## config.mk

```make
export PLATFORM = ihp-sg13g2
export DESIGN_NAME = fifo_uart_tx_flat
export DESIGN_NICKNAME = d
export VERILOG_FILES = /design/src/rtl/fifo_uart_pkg.sv /design/src/rtl/fifo_uart_tx_if.sv /design/src/rtl/uart_tx_serializer.sv /design/src/rtl/fifo_uart_tx.sv /design/src/flat_wrapper.sv
export SDC_FILE = /design/constraint.sdc
export NUM_CORES = 1
export LEC_CHECK = 0
export BUFFER_PORTS_ARGS = -buffer_cell sg13g2_buf_2
export CORE_AREA = 18 18 81 84
export DETAILED_ROUTE_END_ITERATION = 16
export DIE_AREA = 0 0 99 102
export PLACE_DENSITY = 0.71
export SYNTH_ARGS = -nofsm -noshare
export SYNTH_HDL_FRONTEND = slang
export SYNTH_HIERARCHICAL = 1
export SYNTH_SLANG_ARGS = --single-unit
```

## constraint.sdc

```tcl
create_clock -name CLK -period 1 [get_ports CLK]
set_input_delay 0.05 -clock CLK [delete_from_list [all_inputs] [get_ports CLK]]
set_output_delay 0.05 -clock CLK [all_outputs]
set_load 0.05 [all_outputs]
```

## src/rtl/fifo_uart_pkg.sv

```systemverilog
// Shared definitions for the FIFO-fed UART transmitter: state encoding,
// line levels and parity selection.
package fifo_uart_pkg;

  typedef enum logic [2:0] {
    IDLE   = 3'd0,
    START  = 3'd1,
    DATA   = 3'd2,
    PARITY = 3'd3,
    STOP   = 3'd4
  } state_t;

  localparam logic START_BIT = 1'b0;
  localparam logic STOP_BIT  = 1'b1;
  localparam logic PAR_EVEN  = 1'b0;
  localparam logic PAR_ODD   = 1'b1;

  // data_xor is the XOR-reduction of the data byte.
  function automatic logic parity_bit(input logic data_xor, input logic par_typ);
    return (par_typ == PAR_EVEN) ? data_xor : ~data_xor;
  endfunction

endpackage

```

## src/rtl/fifo_uart_tx_if.sv

```systemverilog
// FIFO read port, frame configuration and serial line of the UART transmitter.
// master = FIFO/config side, slave = transmitter.
interface fifo_uart_tx_if #(parameter int WIDTH = 8);

  logic             rempty;
  logic [WIDTH-1:0] rdata;
  logic             par_en;
  logic             par_typ;
  logic             rinc;
  logic             tx_out;
  logic             busy;

  modport master (
    output rempty, rdata, par_en, par_typ,
    input  rinc, tx_out, busy
  );

  modport slave (
    input  rempty, rdata, par_en, par_typ,
    output rinc, tx_out, busy
  );

endinterface

```

## src/rtl/uart_tx_serializer.sv

```systemverilog
// Shift register, bit counter and registered line driver. The line value is
// chosen from the state being entered, so tx_out changes together with the state.
module uart_tx_serializer
  import fifo_uart_pkg::*;
#(
  parameter int WIDTH = 8
) (
  input  logic             i_clk,
  input  logic             i_rst_n,
  input  logic             i_load,
  input  logic [WIDTH-1:0] i_data,
  input  state_t           i_state,
  input  state_t           i_state_next,
  input  logic             i_par_bit,
  output logic             o_tx,
  output logic             o_last_bit
);

  localparam int CNT_W = $clog2(WIDTH);

  logic [WIDTH-1:0] r_shift;
  logic [CNT_W-1:0] r_cnt;
  logic             r_tx;
  logic             w_tx_next;

  always_comb begin
    w_tx_next = STOP_BIT;
    case (i_state_next)
      START:   w_tx_next = START_BIT;
      DATA:    w_tx_next = r_shift[0];
      PARITY:  w_tx_next = i_par_bit;
      default: w_tx_next = STOP_BIT;
    endcase
  end

  // Each edge into a DATA cycle drives the current LSB and shifts it out.
  always_ff @(posedge i_clk) begin
    if (!i_rst_n) begin
      r_shift <= '0;
      r_cnt   <= '0;
      r_tx    <= STOP_BIT;
    end else begin
      if (i_load) begin
        r_shift <= i_data;
      end else if (i_state_next == DATA) begin
        r_shift <= r_shift >> 1;
      end
      if (i_state == DATA && i_state_next == DATA) begin
        r_cnt <= r_cnt + CNT_W'(1);
      end else begin
        r_cnt <= '0;
      end
      r_tx <= w_tx_next;
    end
  end

  assign o_tx       = r_tx;
  assign o_last_bit = (r_cnt == CNT_W'(WIDTH - 1));

endmodule

```

## src/rtl/fifo_uart_tx.sv

```systemverilog
// FIFO-fed UART transmitter: pops a byte whenever the FIFO is non-empty and the
// line is free (idle or stop bit), then sends start, data LSB first, parity, stop.
module fifo_uart_tx
  import fifo_uart_pkg::*;
#(
  parameter int WIDTH = 8
) (
  input  logic           CLK,
  input  logic           RST,
  fifo_uart_tx_if.slave  fifo_if
);

  state_t r_state;
  state_t w_state_next;
  logic   r_busy;
  logic   r_par_en;
  logic   r_par_bit;
  logic   w_rinc;
  logic   w_last_bit;
  logic   w_tx;

  always_ff @(posedge CLK) begin
    if (!RST) begin
      r_state   <= IDLE;
      r_busy    <= 1'b0;
      r_par_en  <= 1'b0;
      r_par_bit <= 1'b0;
    end else begin
      r_state <= w_state_next;
      r_busy  <= (w_state_next != IDLE);
      if (w_rinc) begin
        r_par_en  <= fifo_if.par_en;
        r_par_bit <= parity_bit(^fifo_if.rdata, fifo_if.par_typ);
      end
    end
  end

  always_comb begin
    w_state_next = r_state;
    case (r_state)
      IDLE:    w_state_next = w_rinc ? START : IDLE;
      START:   w_state_next = DATA;
      DATA:    if (w_last_bit) w_state_next = r_par_en ? PARITY : STOP;
      PARITY:  w_state_next = STOP;
      STOP:    w_state_next = w_rinc ? START : IDLE;
      default: w_state_next = IDLE;
    endcase
  end

  // Gated by RST so a pop never happens on an edge that discards the byte.
  always_comb begin
    w_rinc = RST && !fifo_if.rempty && (r_state == IDLE || r_state == STOP);
  end

  uart_tx_serializer #(
    .WIDTH (WIDTH)
  ) u_serializer (
    .i_clk        (CLK),
    .i_rst_n      (RST),
    .i_load       (w_rinc),
    .i_data       (fifo_if.rdata),
    .i_state      (r_state),
    .i_state_next (w_state_next),
    .i_par_bit    (r_par_bit),
    .o_tx         (w_tx),
    .o_last_bit   (w_last_bit)
  );

  assign fifo_if.rinc   = w_rinc;
  assign fifo_if.tx_out = w_tx;
  assign fifo_if.busy   = r_busy;

endmodule
```

## src/flat_wrapper.sv

```systemverilog
// flat-port wrapper written by rule: the top's interface ports become plain ports
module fifo_uart_tx_flat import fifo_uart_pkg::*;
#(
  parameter int WIDTH = 8
)
  (CLK, RST, fifo_if_rempty, fifo_if_rdata, fifo_if_par_en, fifo_if_par_typ, fifo_if_rinc, fifo_if_tx_out, fifo_if_busy);
  fifo_uart_tx_if #(.WIDTH(WIDTH)) fifo_if_i ();
  input  logic CLK;
  input  logic RST;
  input wire logic [$bits(fifo_if_i.rempty)-1:0] fifo_if_rempty;
  input wire logic [$bits(fifo_if_i.rdata)-1:0] fifo_if_rdata;
  input wire logic [$bits(fifo_if_i.par_en)-1:0] fifo_if_par_en;
  input wire logic [$bits(fifo_if_i.par_typ)-1:0] fifo_if_par_typ;
  output wire logic [$bits(fifo_if_i.rinc)-1:0] fifo_if_rinc;
  output wire logic [$bits(fifo_if_i.tx_out)-1:0] fifo_if_tx_out;
  output wire logic [$bits(fifo_if_i.busy)-1:0] fifo_if_busy;
  assign fifo_if_i.rempty = fifo_if_rempty;
  assign fifo_if_i.rdata = fifo_if_rdata;
  assign fifo_if_i.par_en = fifo_if_par_en;
  assign fifo_if_i.par_typ = fifo_if_par_typ;
  assign fifo_if_rinc = fifo_if_i.rinc;
  assign fifo_if_tx_out = fifo_if_i.tx_out;
  assign fifo_if_busy = fifo_if_i.busy;
  fifo_uart_tx #(.WIDTH(WIDTH)) u_core (.CLK(CLK), .RST(RST), .fifo_if(fifo_if_i));
endmodule
```

==> metrics, run 1 <==
I/O Buffers 15; unrepaired setup endpoints after global routing true; register clock-pin slew on the reported worst setup and hold paths 60 ps; DR WL Metal4 76 um; Final HPWL DP 2380 um; critical-path cell list and3_1 > nand4_1 > o21ai_1 > buf_2 > nor2b_2 > buf_8 > a21oi_2 > a21oi_1; floorplan die height 102 um; leakage power 107 nW; Area after DPL 0.00220 sq mm; CP max FO 6; first-pass GRT wire length 5140 um; total congestion overflow 0; Worst Clk Skew 12.0 ps; TNS Setup -984 ps; clk buf depth 2; Critical Path Start Type register; Top-Level Pins 16; CTS buffer count 5; die area 0.0101 sq mm; CP Data Required Time 1070 ps; final wirelength 3370 um; final period utilization 110%; largest net degree at the start of global routing 9; total power 1.54 mW; First DRT Iteration DRCs 38; pre-CTS WS -93.2 ps; fin nets 194; share of cells above drive strength 1 26.4%; final setup violating endpoints 12; Worst-Skew Late Latency 200 ps; vias post-DR 913; final RePlAce weighted congestion 0.530; max-slew violations 0; FF-to-FF End u_core/u_serializer/r_shift[0]$_SDFFE_PN0P_; synth warn 5; Site Rows 17; routed vias/inst 5.02; Metal3 Usage GRT 7.13%; crit path capture type register; Synth cell types 24; post-synth top area cell dfrbpq_1; Slew headroom 93.9%; clock sink count 18; max-fanout violation count 0; RR Startpoint u_core/u_serializer/r_cnt[1]$_SDFF_PN0_; CP Capture Point u_core/u_serializer/r_shift[0]$_SDFFE_PN0P_; Least-Margin Pin Slew 152 ps; final worst setup slack -104 ps; pwr/cell area 622 mW/mm^2; Crit Path Category register to register; drt wl/cell 18.5 um; initial antenna violation count 0; final hold vios 0; violated checks setup timing; Max VDD drop 4.27 mV; Max Clk Rate 906 MHz; flops & latches, synth 18; n_diodes 0; P&R area growth vs syn 37.3%; max-cap violation count 0; vias in the first global route 905; Metal2 GRT Util 12.5%; post-route antenna net violation count 0; Tot GR Track Use 4.78%; tap cells 0; Initial Utilization 45.0%; CP Data Arrival Time 1170 ps; Metal2 Wirelength 1990 um; status finished with violations; routed wl Metal3 1300 um; drt first pass iters 4; Post-Syn Area 0.00180 sq mm; Core Area 0.00401 sq mm; sequential element share of the synthesized area 48.9%; r2r worst-path depth 8; Final min period 1100 ps; top cells by area, synth dfrbpq_1 49%, o21ai_1 9.6%, a21oi_1 8.6%; crit-path max cell delay 200 ps; GR peak layer Metal2; CTS tree built; Mapped Avg Cell Area 15.8 sq um; Worst Setup SP u_core/u_serializer/r_cnt[1]$_SDFF_PN0_; r2r setup slk -100 ps; DRC Markers 0; Min-Delay Path Class input pin to register; Syn Inst Count 114; Final Cell Area 0.00248 sq mm; Max H-tree Level 2; Metal4 Use GR 0%; CP max-delay cell dfrbpq_1; CTS Root Cell buf_2; Die X-Extent 99 um; Yosys top cell area share 48.9%; Finished Core Util 61.8%
worst min-delay path by stage:
stage	startpoint	end	slack, ps	depth (start not counted)
after floorplan	RST	u_core/r_state[0]$_SDFF_PN0_	140	1
after global placement	fifo_if_par_en	u_core/r_par_en$_SDFFE_PN0P_	230	3
after detailed placement	fifo_if_par_en	u_core/r_par_en$_SDFFE_PN0P_	230	3
after CTS	fifo_if_par_en	u_core/r_par_en$_SDFFE_PN0P_	30	3
after global routing	fifo_if_par_en	u_core/r_par_en$_SDFFE_PN0P_	4	3
final	fifo_if_par_en	u_core/r_par_en$_SDFFE_PN0P_	30	3
sequential cells by signal, summed over array words and instances (netlist names):
name and flops:
u_core/u_serializer/r_shift 8, u_core/r_state 3, u_core/u_serializer/r_cnt 3, u_core/fifo_if.busy 1
u_core/r_par_bit 1, u_core/r_par_en 1, u_core/u_serializer/o_tx 1
kinds of logic (layout without fill, tap and decap cells):
family          after synthesis  in the layout  share of synthesized area (%)
simple gates                 34             34                           18.3
xor+xnor                     10             10                           8.05
other cells                   2             18                          0.805
buf+inv                      13             65                           5.23
compound gates               37             37                           18.7
flops                        18             18                           48.9
synth_stat cells, drive strengths merged:
cell type and count:
buf 5, a22oi 1, xor2 2, nand3 2, and3 1, and2 5, dfrbpq 18, a21oi 17
nand2b 3, nor4 1, nor3 1, nor2 2, nor2b 12, xnor2 8, nand2 4, o21ai 19
or3 1, tiehi 2, nand3b 1, inv 8, nand4 1
where the power goes:
group	internal, mW	switching, mW
clock network	0.116	0.160
registers	1.02	0.0169
logic	0.102	0.123
total	1.24	0.300
stage by stage:
stage	instances	hold slack, ps
after floorplan	130	137
after global placement	159	228
after detailed placement	159	235
after CTS	169	26.0
after global routing	182	3.52
final	182	32.5
layout make-up:
cell class / count / area [sq um]
inverters: 8 / 49.0
fillers: 223 / 1530
multi-input cells: 81 / 865
repair buffers: 49 / 481
clock inverters: 2 / 10.9
flip-flops and latches: 18 / 887
clock buffers: 6 / 52.6
tie cells: 18 / 131
critical path, delay by kind of cell, from the launching register on:
family                 cells  cell delay [ps]
buffers and inverters      2              210
AOI/OAI and AO/OA          3              270
DFF                        1              200
and+or+nand+nor            3              310
metal layers:
layer	part of all wire [%]	vias up
Metal1	-	512
Metal2	59	381
Metal3	39	20
Metal4	2.3	0
Metal5	0	-
placed cells by master (no fill, tap or decap), types with 3 or more instances in the layout:
cell type and instances:
buf_1 24, dfrbpq_1 15, buf_8 5, nand2_1 4, dfrbpq_2 3, a21oi_1 8, buf_2 25, xnor2_1 8
and2_1 5, inv_1 9, nor2b_1 11, tiehi 18, o21ai_1 19, nand2b_1 3, a21oi_2 9
repair_timing:
action / in CTS / in global routing
pin swaps: 6 / 11
setup buffers: 3 / 14
hold buffers: 0 / 0
setup endpoints to repair: 13 / 15
gates resized for setup: 4 / 14
Note: power is estimated with default switching activity, not from simulation.
==> run 2: changes to the inputs <==
--- a/config.mk
+++ b/config.mk
@@ -5,11 +5,12 @@
 export SDC_FILE = /design/constraint.sdc
 export NUM_CORES = 1
 export LEC_CHECK = 0
+export ABC_AREA = 1
 export BUFFER_PORTS_ARGS = -buffer_cell sg13g2_buf_2
 export CORE_AREA = 18 18 81 84
 export DETAILED_ROUTE_END_ITERATION = 16
 export DIE_AREA = 0 0 99 102
-export PLACE_DENSITY = 0.71
+export PLACE_DENSITY = 0.74
 export SYNTH_ARGS = -nofsm -noshare
 export SYNTH_HDL_FRONTEND = slang
 export SYNTH_HIERARCHICAL = 1
==> metrics, run 2 <==
Synth cell types 26; max-cap violation count 0; Largest regs u_core/u_serializer/r_shift x8, u_core/r_state x3, u_core/u_serializer/r_cnt x3; Max VDD drop 2.72 mV; Core Area 0.00401 sq mm; most common cell after layout, fill and taps aside buf_1; register clock-pin slew on the reported worst setup and hold paths 60 ps; crit-path max cell delay 200 ps; vias post-DR 1024; Max Clk Rate 801 MHz; CTS buffer count 5; Final HPWL DP 2700 um; tap cells 0; Metal2 Wirelength 2150 um; hold_ws 41.4 ps; critical-path cell list nand2_2 > nor2_2 > buf_2 > o21ai_1 > nand4_1 > nand2_1 > nand3_1 > buf_2 > nand3_1 > nand2_1 > nor2_1; largest net degree at the start of global routing 9; Syn Inst Count 136; status finished with violations; total congestion overflow 0; max-fanout violation count 0; Min-Delay Path Class input pin to register; fin nets 219; most frequent cell after synthesis nand2_1; routed wl Metal3 1280 um; drt first pass iters 4; synth warn 5; commonest cells after routing, fill and taps aside 27 x buf_1, 24 x buf_2, 23 x nand2_1; Worst Clk Skew 12.1 ps; post-route antenna net violation count 0; die area 0.0101 sq mm; Crit Path Category register to register; Tot GR Track Use 5.28%; violated checks setup timing; Top-Level Pins 16; clock sink count 18; commonest cells in the netlist 28 x nand2_1, 18 x dfrbpq_1, 15 x inv_1, 11 x nand3_1, 11 x nor2_1; final worst setup slack -248 ps; Max Used Layer Metal4; First DRT Iteration DRCs 97; vias in the first global route 987; final hold vios 0; CP max FO 8; P&R area growth vs syn 31.9%; final period utilization 125%; unrepaired setup endpoints after global routing true; Die X-Extent 99 um; share of cells above drive strength 1 24.3%; max reg flops 8; DRC Markers 0; CTS tree built; first-pass GRT wire length 5770 um; Yosys top cell area share 45.8%; Finished Core Util 63.3%; CP Data Required Time 1080 ps; Site Rows 17; final setup violating endpoints 14; top cells by area, synth dfrbpq_1 46%, nand2_1 11%, nand3_1 5.2%; Post-synth top flop dfrbpq_1; post-synth top area cell dfrbpq_1; n_diodes 0; drt wl/cell 17.1 um; max-slew violations 0; largest register by flop count u_core/u_serializer/r_shift; pre-CTS WS -223 ps; CP max-delay cell dfrbpq_2; initial antenna violation count 0; Final min period 1250 ps; Max H-tree Level 2; cts hold-fix bufs 0; Post-Syn Area 0.00193 sq mm; CTS Root Cell buf_2; Initial Utilization 48.0%; routed vias/inst 4.97; sequential element share of the synthesized area 45.8%; leakage power 103 nW; final RePlAce weighted congestion 0.460; clk buf depth 2; CP Data Arrival Time 1330 ps; floorplan die height 102 um; flops & latches, synth 18; Worst-Skew Late Latency 200 ps; Least-Margin Pin Slew 184 ps; I/O Buffers 15; Slew headroom 92.6%; pwr/cell area 585 mW/mm^2; crit path capture type register; total power 1.48 mW; final wirelength 3530 um; Mapped Avg Cell Area 14.2 sq um; DR WL Metal4 100 um; Critical Path Start Type register
## run 2: cell count changes in the layout (fill, tap and decap cells not counted), sizes merged, moves of 2 or more
cell,delta
nand3,+9
a21oi,-6
nor2,+9
xnor2,-2
o21ai,-10
inv,+12
nor2b,-8
and2,-4
nand2,+25
## run 2: layer usage
metal | GRT usage [%] | vias up
Metal5 | 0 | -
Metal3 | 7.06 | 23
Metal4 | 0 | 0
Metal1 | - | 564
Metal2 | 14.9 | 437
## run 2: worst paths after layout
check | from | endpoint | cells past startpoint | slack (ps)
setup / recovery | u_core/u_serializer/r_cnt[1]$_SDFF_PN0_ | u_core/u_serializer/r_shift[6]$_SDFFE_PN0P_ | 11 | -250
hold / removal | RST | u_core/r_state[0]$_SDFF_PN0_ | 3 | 40
setup reg to reg | u_core/u_serializer/r_cnt[1]$_SDFF_PN0_ | u_core/u_serializer/r_shift[6]$_SDFFE_PN0P_ | 11 | -250
hold reg to reg | u_core/u_serializer/r_shift[1]$_SDFFE_PN0P_ | u_core/u_serializer/r_shift[1]$_SDFFE_PN0P_ | 2 | 320
## run 2: logic make-up (layout without fill, tap and decap cells)
| group | after synthesis | in the layout | synth area share (%) |
|---|---|---|---|
| other | 2 | 18 | 0.754 |
| XOR/XNOR | 8 | 8 | 6.03 |
| flip-flops | 18 | 18 | 45.8 |
| AO/OA/AOI/OAI | 21 | 21 | 10.4 |
| AND/OR/NAND/NOR | 64 | 64 | 28.0 |
| buffers and inverters | 23 | 77 | 9.05 |
## run 2: critical path: cells and delay by family, from the launching register on
family                 cells  cell delay, ps
AND/OR/NAND/NOR            8             610
AO/OA/AOI/OAI              1             100
flip-flops                 1             200
buffers and inverters      2             240
## run 2: power by group
group,switching [mW],internal (mW),total [mW]
logic,0.116,0.0912,0.208
clock network,0.158,0.105,0.263
registers,0.00875,1.00,1.01
total,0.283,1.20,1.48
## run 2: final cells by class
cell class              instances  area, sq um
clock buffers                   5         45.4
fillers                       224         1470
tie cells                      18          131
repair buffers                 50          454
multi-input cells              93          885
inverters                      20          123
clock inverters                 2         10.9
flip-flops and latches         18          889
## run 2: timing repair
item                                    4_1_cts  5_1_grt
endpoints found under the setup margin       14       16
resized for setup                            10        8
pin swaps                                    13        5
setup buffers                                 6        4
hold endpoints to repair                      0        0
## run 2: through the flow
stage	cells	TNS, ps	cell area (sq um)
2_1_floorplan	152	-4120	2050
3_3_place_gp	191	-1540	2350
3_5_place_dp	191	-2280	2350
4_1_cts	203	-1850	2480
5_1_grt	206	-4360	2540
6_report	206	-2720	2540
==> run 3: changes to the inputs <==
--- a/config.mk
+++ b/config.mk
@@ -10,7 +10,7 @@
 export CORE_AREA = 18 18 81 84
 export DETAILED_ROUTE_END_ITERATION = 16
 export DIE_AREA = 0 0 99 102
-export PLACE_DENSITY = 0.74
+export PLACE_DENSITY = 0.71
 export SYNTH_ARGS = -nofsm -noshare
 export SYNTH_HDL_FRONTEND = slang
 export SYNTH_HIERARCHICAL = 1
==> constraint.sdc (replaced) <==
create_clock -name CLK -period 1.15 [get_ports CLK]
set_input_delay 0.0575 -clock CLK [delete_from_list [all_inputs] [get_ports CLK]]
set_output_delay 0.0575 -clock CLK [all_outputs]
set_load 0.05 [all_outputs]
==> metrics, run 3 (synthesis results as in run 2) <==
max reg flops 8; commonest cells after routing, fill and taps aside 27 x buf_1, 21 x buf_2, 18 x tiehi; Worst Setup SP u_core/u_serializer/r_cnt[0]$_SDFF_PN0_; drt wl/cell 17.2 um; routed wl Metal3 1190 um; initial antenna violation count 0; vias in the first global route 941; final period utilization 111%; pre-CTS WS -111 ps; Critical Path Start Type register; leakage power 105 nW; First DRT Iteration DRCs 130; Max H-tree Level 2; share of cells above drive strength 1 26.0%; fin nets 213; max-cap violation count 0; final setup violating endpoints 10; Die X-Extent 99 um; Site Rows 17; clk buf depth 2; Least-Margin Pin Slew 175 ps; final RePlAce weighted congestion 0.461; cts hold-fix bufs 0; cell count after placement 180; Worst-Skew Late Latency 190 ps; CP max FO 2; die area 0.0101 sq mm; r2r setup slk -120 ps; Final HPWL DP 2480 um; Max Clk Rate 786 MHz; P&R area growth vs syn 28.7%; TNS Setup -844 ps; Initial Utilization 48.0%; CTS Root Cell buf_2; crit path capture type register; first-pass GRT wire length 5450 um; post-route antenna net violation count 0; floorplan die height 102 um; largest net degree at the start of global routing 9; Max VDD drop 3.46 mV; number of fill cells 226; Finished Core Util 61.8%; pwr/cell area 514 mW/mm^2; Worst Clk Skew 4.89 ps; r2r worst-path depth 14; final hold vios 0; Top-Level Pins 16; vias post-DR 1003; routed vias/inst 5.02; CP Data Arrival Time 1330 ps; Crit Path Category register to register; total congestion overflow 0; status finished with violations; Tot GR Track Use 5.04%; most common cell after layout, fill and taps aside buf_1; final wirelength 3430 um; Largest regs u_core/u_serializer/r_shift x8, u_core/r_state x3, u_core/u_serializer/r_cnt x3; CTS tree built; violated checks setup timing; max-fanout violation count 0; largest register by flop count u_core/u_serializer/r_shift; Slew headroom 93.0%; tap cells 0; DRC Markers 0; register clock-pin slew on the reported worst setup and hold paths 60 ps; Core Area 0.00401 sq mm; HP Start fifo_if_par_en; Area after DPL 0.00225 sq mm; final std cells w/o fill 200; Final min period 1270 ps; CTS buffer count 5; DR WL Metal4 211 um; Max Used Layer Metal4; clock sink count 18; hold_ws 46.1 ps; Metal2 Wirelength 2040 um; unrepaired setup endpoints after global routing true; Endpoint, Worst Hold u_core/r_par_en$_SDFFE_PN0P_; n_diodes 0; Final Cell Area 0.00248 sq mm; FF-to-FF End u_core/u_serializer/r_cnt[2]$_SDFF_PN0_; RR Startpoint u_core/u_serializer/r_cnt[0]$_SDFF_PN0_; Min-Delay Path Class input pin to register; drt first pass iters 4; Hold Path Stages 3; CP Data Required Time 1210 ps; max-slew violations 0; total power 1.27 mW; I/O Buffers 15; final worst setup slack -122 ps
run 3: where the power goes:
part	switching [mW]	total, mW	internal [mW]
clock	0.136	0.228	0.0916
combinational	0.0979	0.164	0.0663
sequential	0.00843	0.881	0.873
run 3: layout make-up:
type / count / area [sq um] / area share [%]
Clock buffer: 5 / 45.4 / 1.83
Inverter: 20 / 123 / 4.98
Timing Repair Buffer: 44 / 356 / 14.4
Multi-Input combinational cell: 93 / 924 / 37.3
Tie cell: 18 / 131 / 5.27
Clock inverter: 2 / 10.9 / 0.440
Sequential cell: 18 / 887 / 35.8
run 3: layer usage:
layer,track usage (%),vias up
Metal2,14.5,419
Metal5,0,-
Metal4,0,0
Metal3,6.50,33
Metal1,-,551
run 3: worst max-delay path by stage:
stage | to
after floorplan | u_core/u_serializer/r_shift[3]$_SDFFE_PN0P_
after global placement | u_core/u_serializer/r_shift[5]$_SDFFE_PN0P_
after detailed placement | u_core/u_serializer/r_shift[6]$_SDFFE_PN0P_
after CTS | u_core/u_serializer/r_shift[4]$_SDFFE_PN0P_
after global routing | u_core/u_serializer/r_shift[5]$_SDFFE_PN0P_
final | u_core/u_serializer/r_cnt[2]$_SDFF_PN0_
run 3: worst max-delay path, stage by stage (launching register included):
cell	delay (ps)
dfrbpq_2	200
nand2_2	60
buf_1	80
buf_1	70
buf_1	70
buf_1	60
buf_1	60
buf_1	60
buf_1	60
buf_1	60
buf_1	60
buf_1	60
buf_1	70
xnor2_1	90
nor2_1	70
run 3: repair_timing:
item / CTS / global route
gates resized for setup: 7 / 14
pin swaps: 7 / 6
setup buffers: 7 / 12
hold endpoints to repair: 0 / 0
endpoints found under the setup margin: 12 / 14
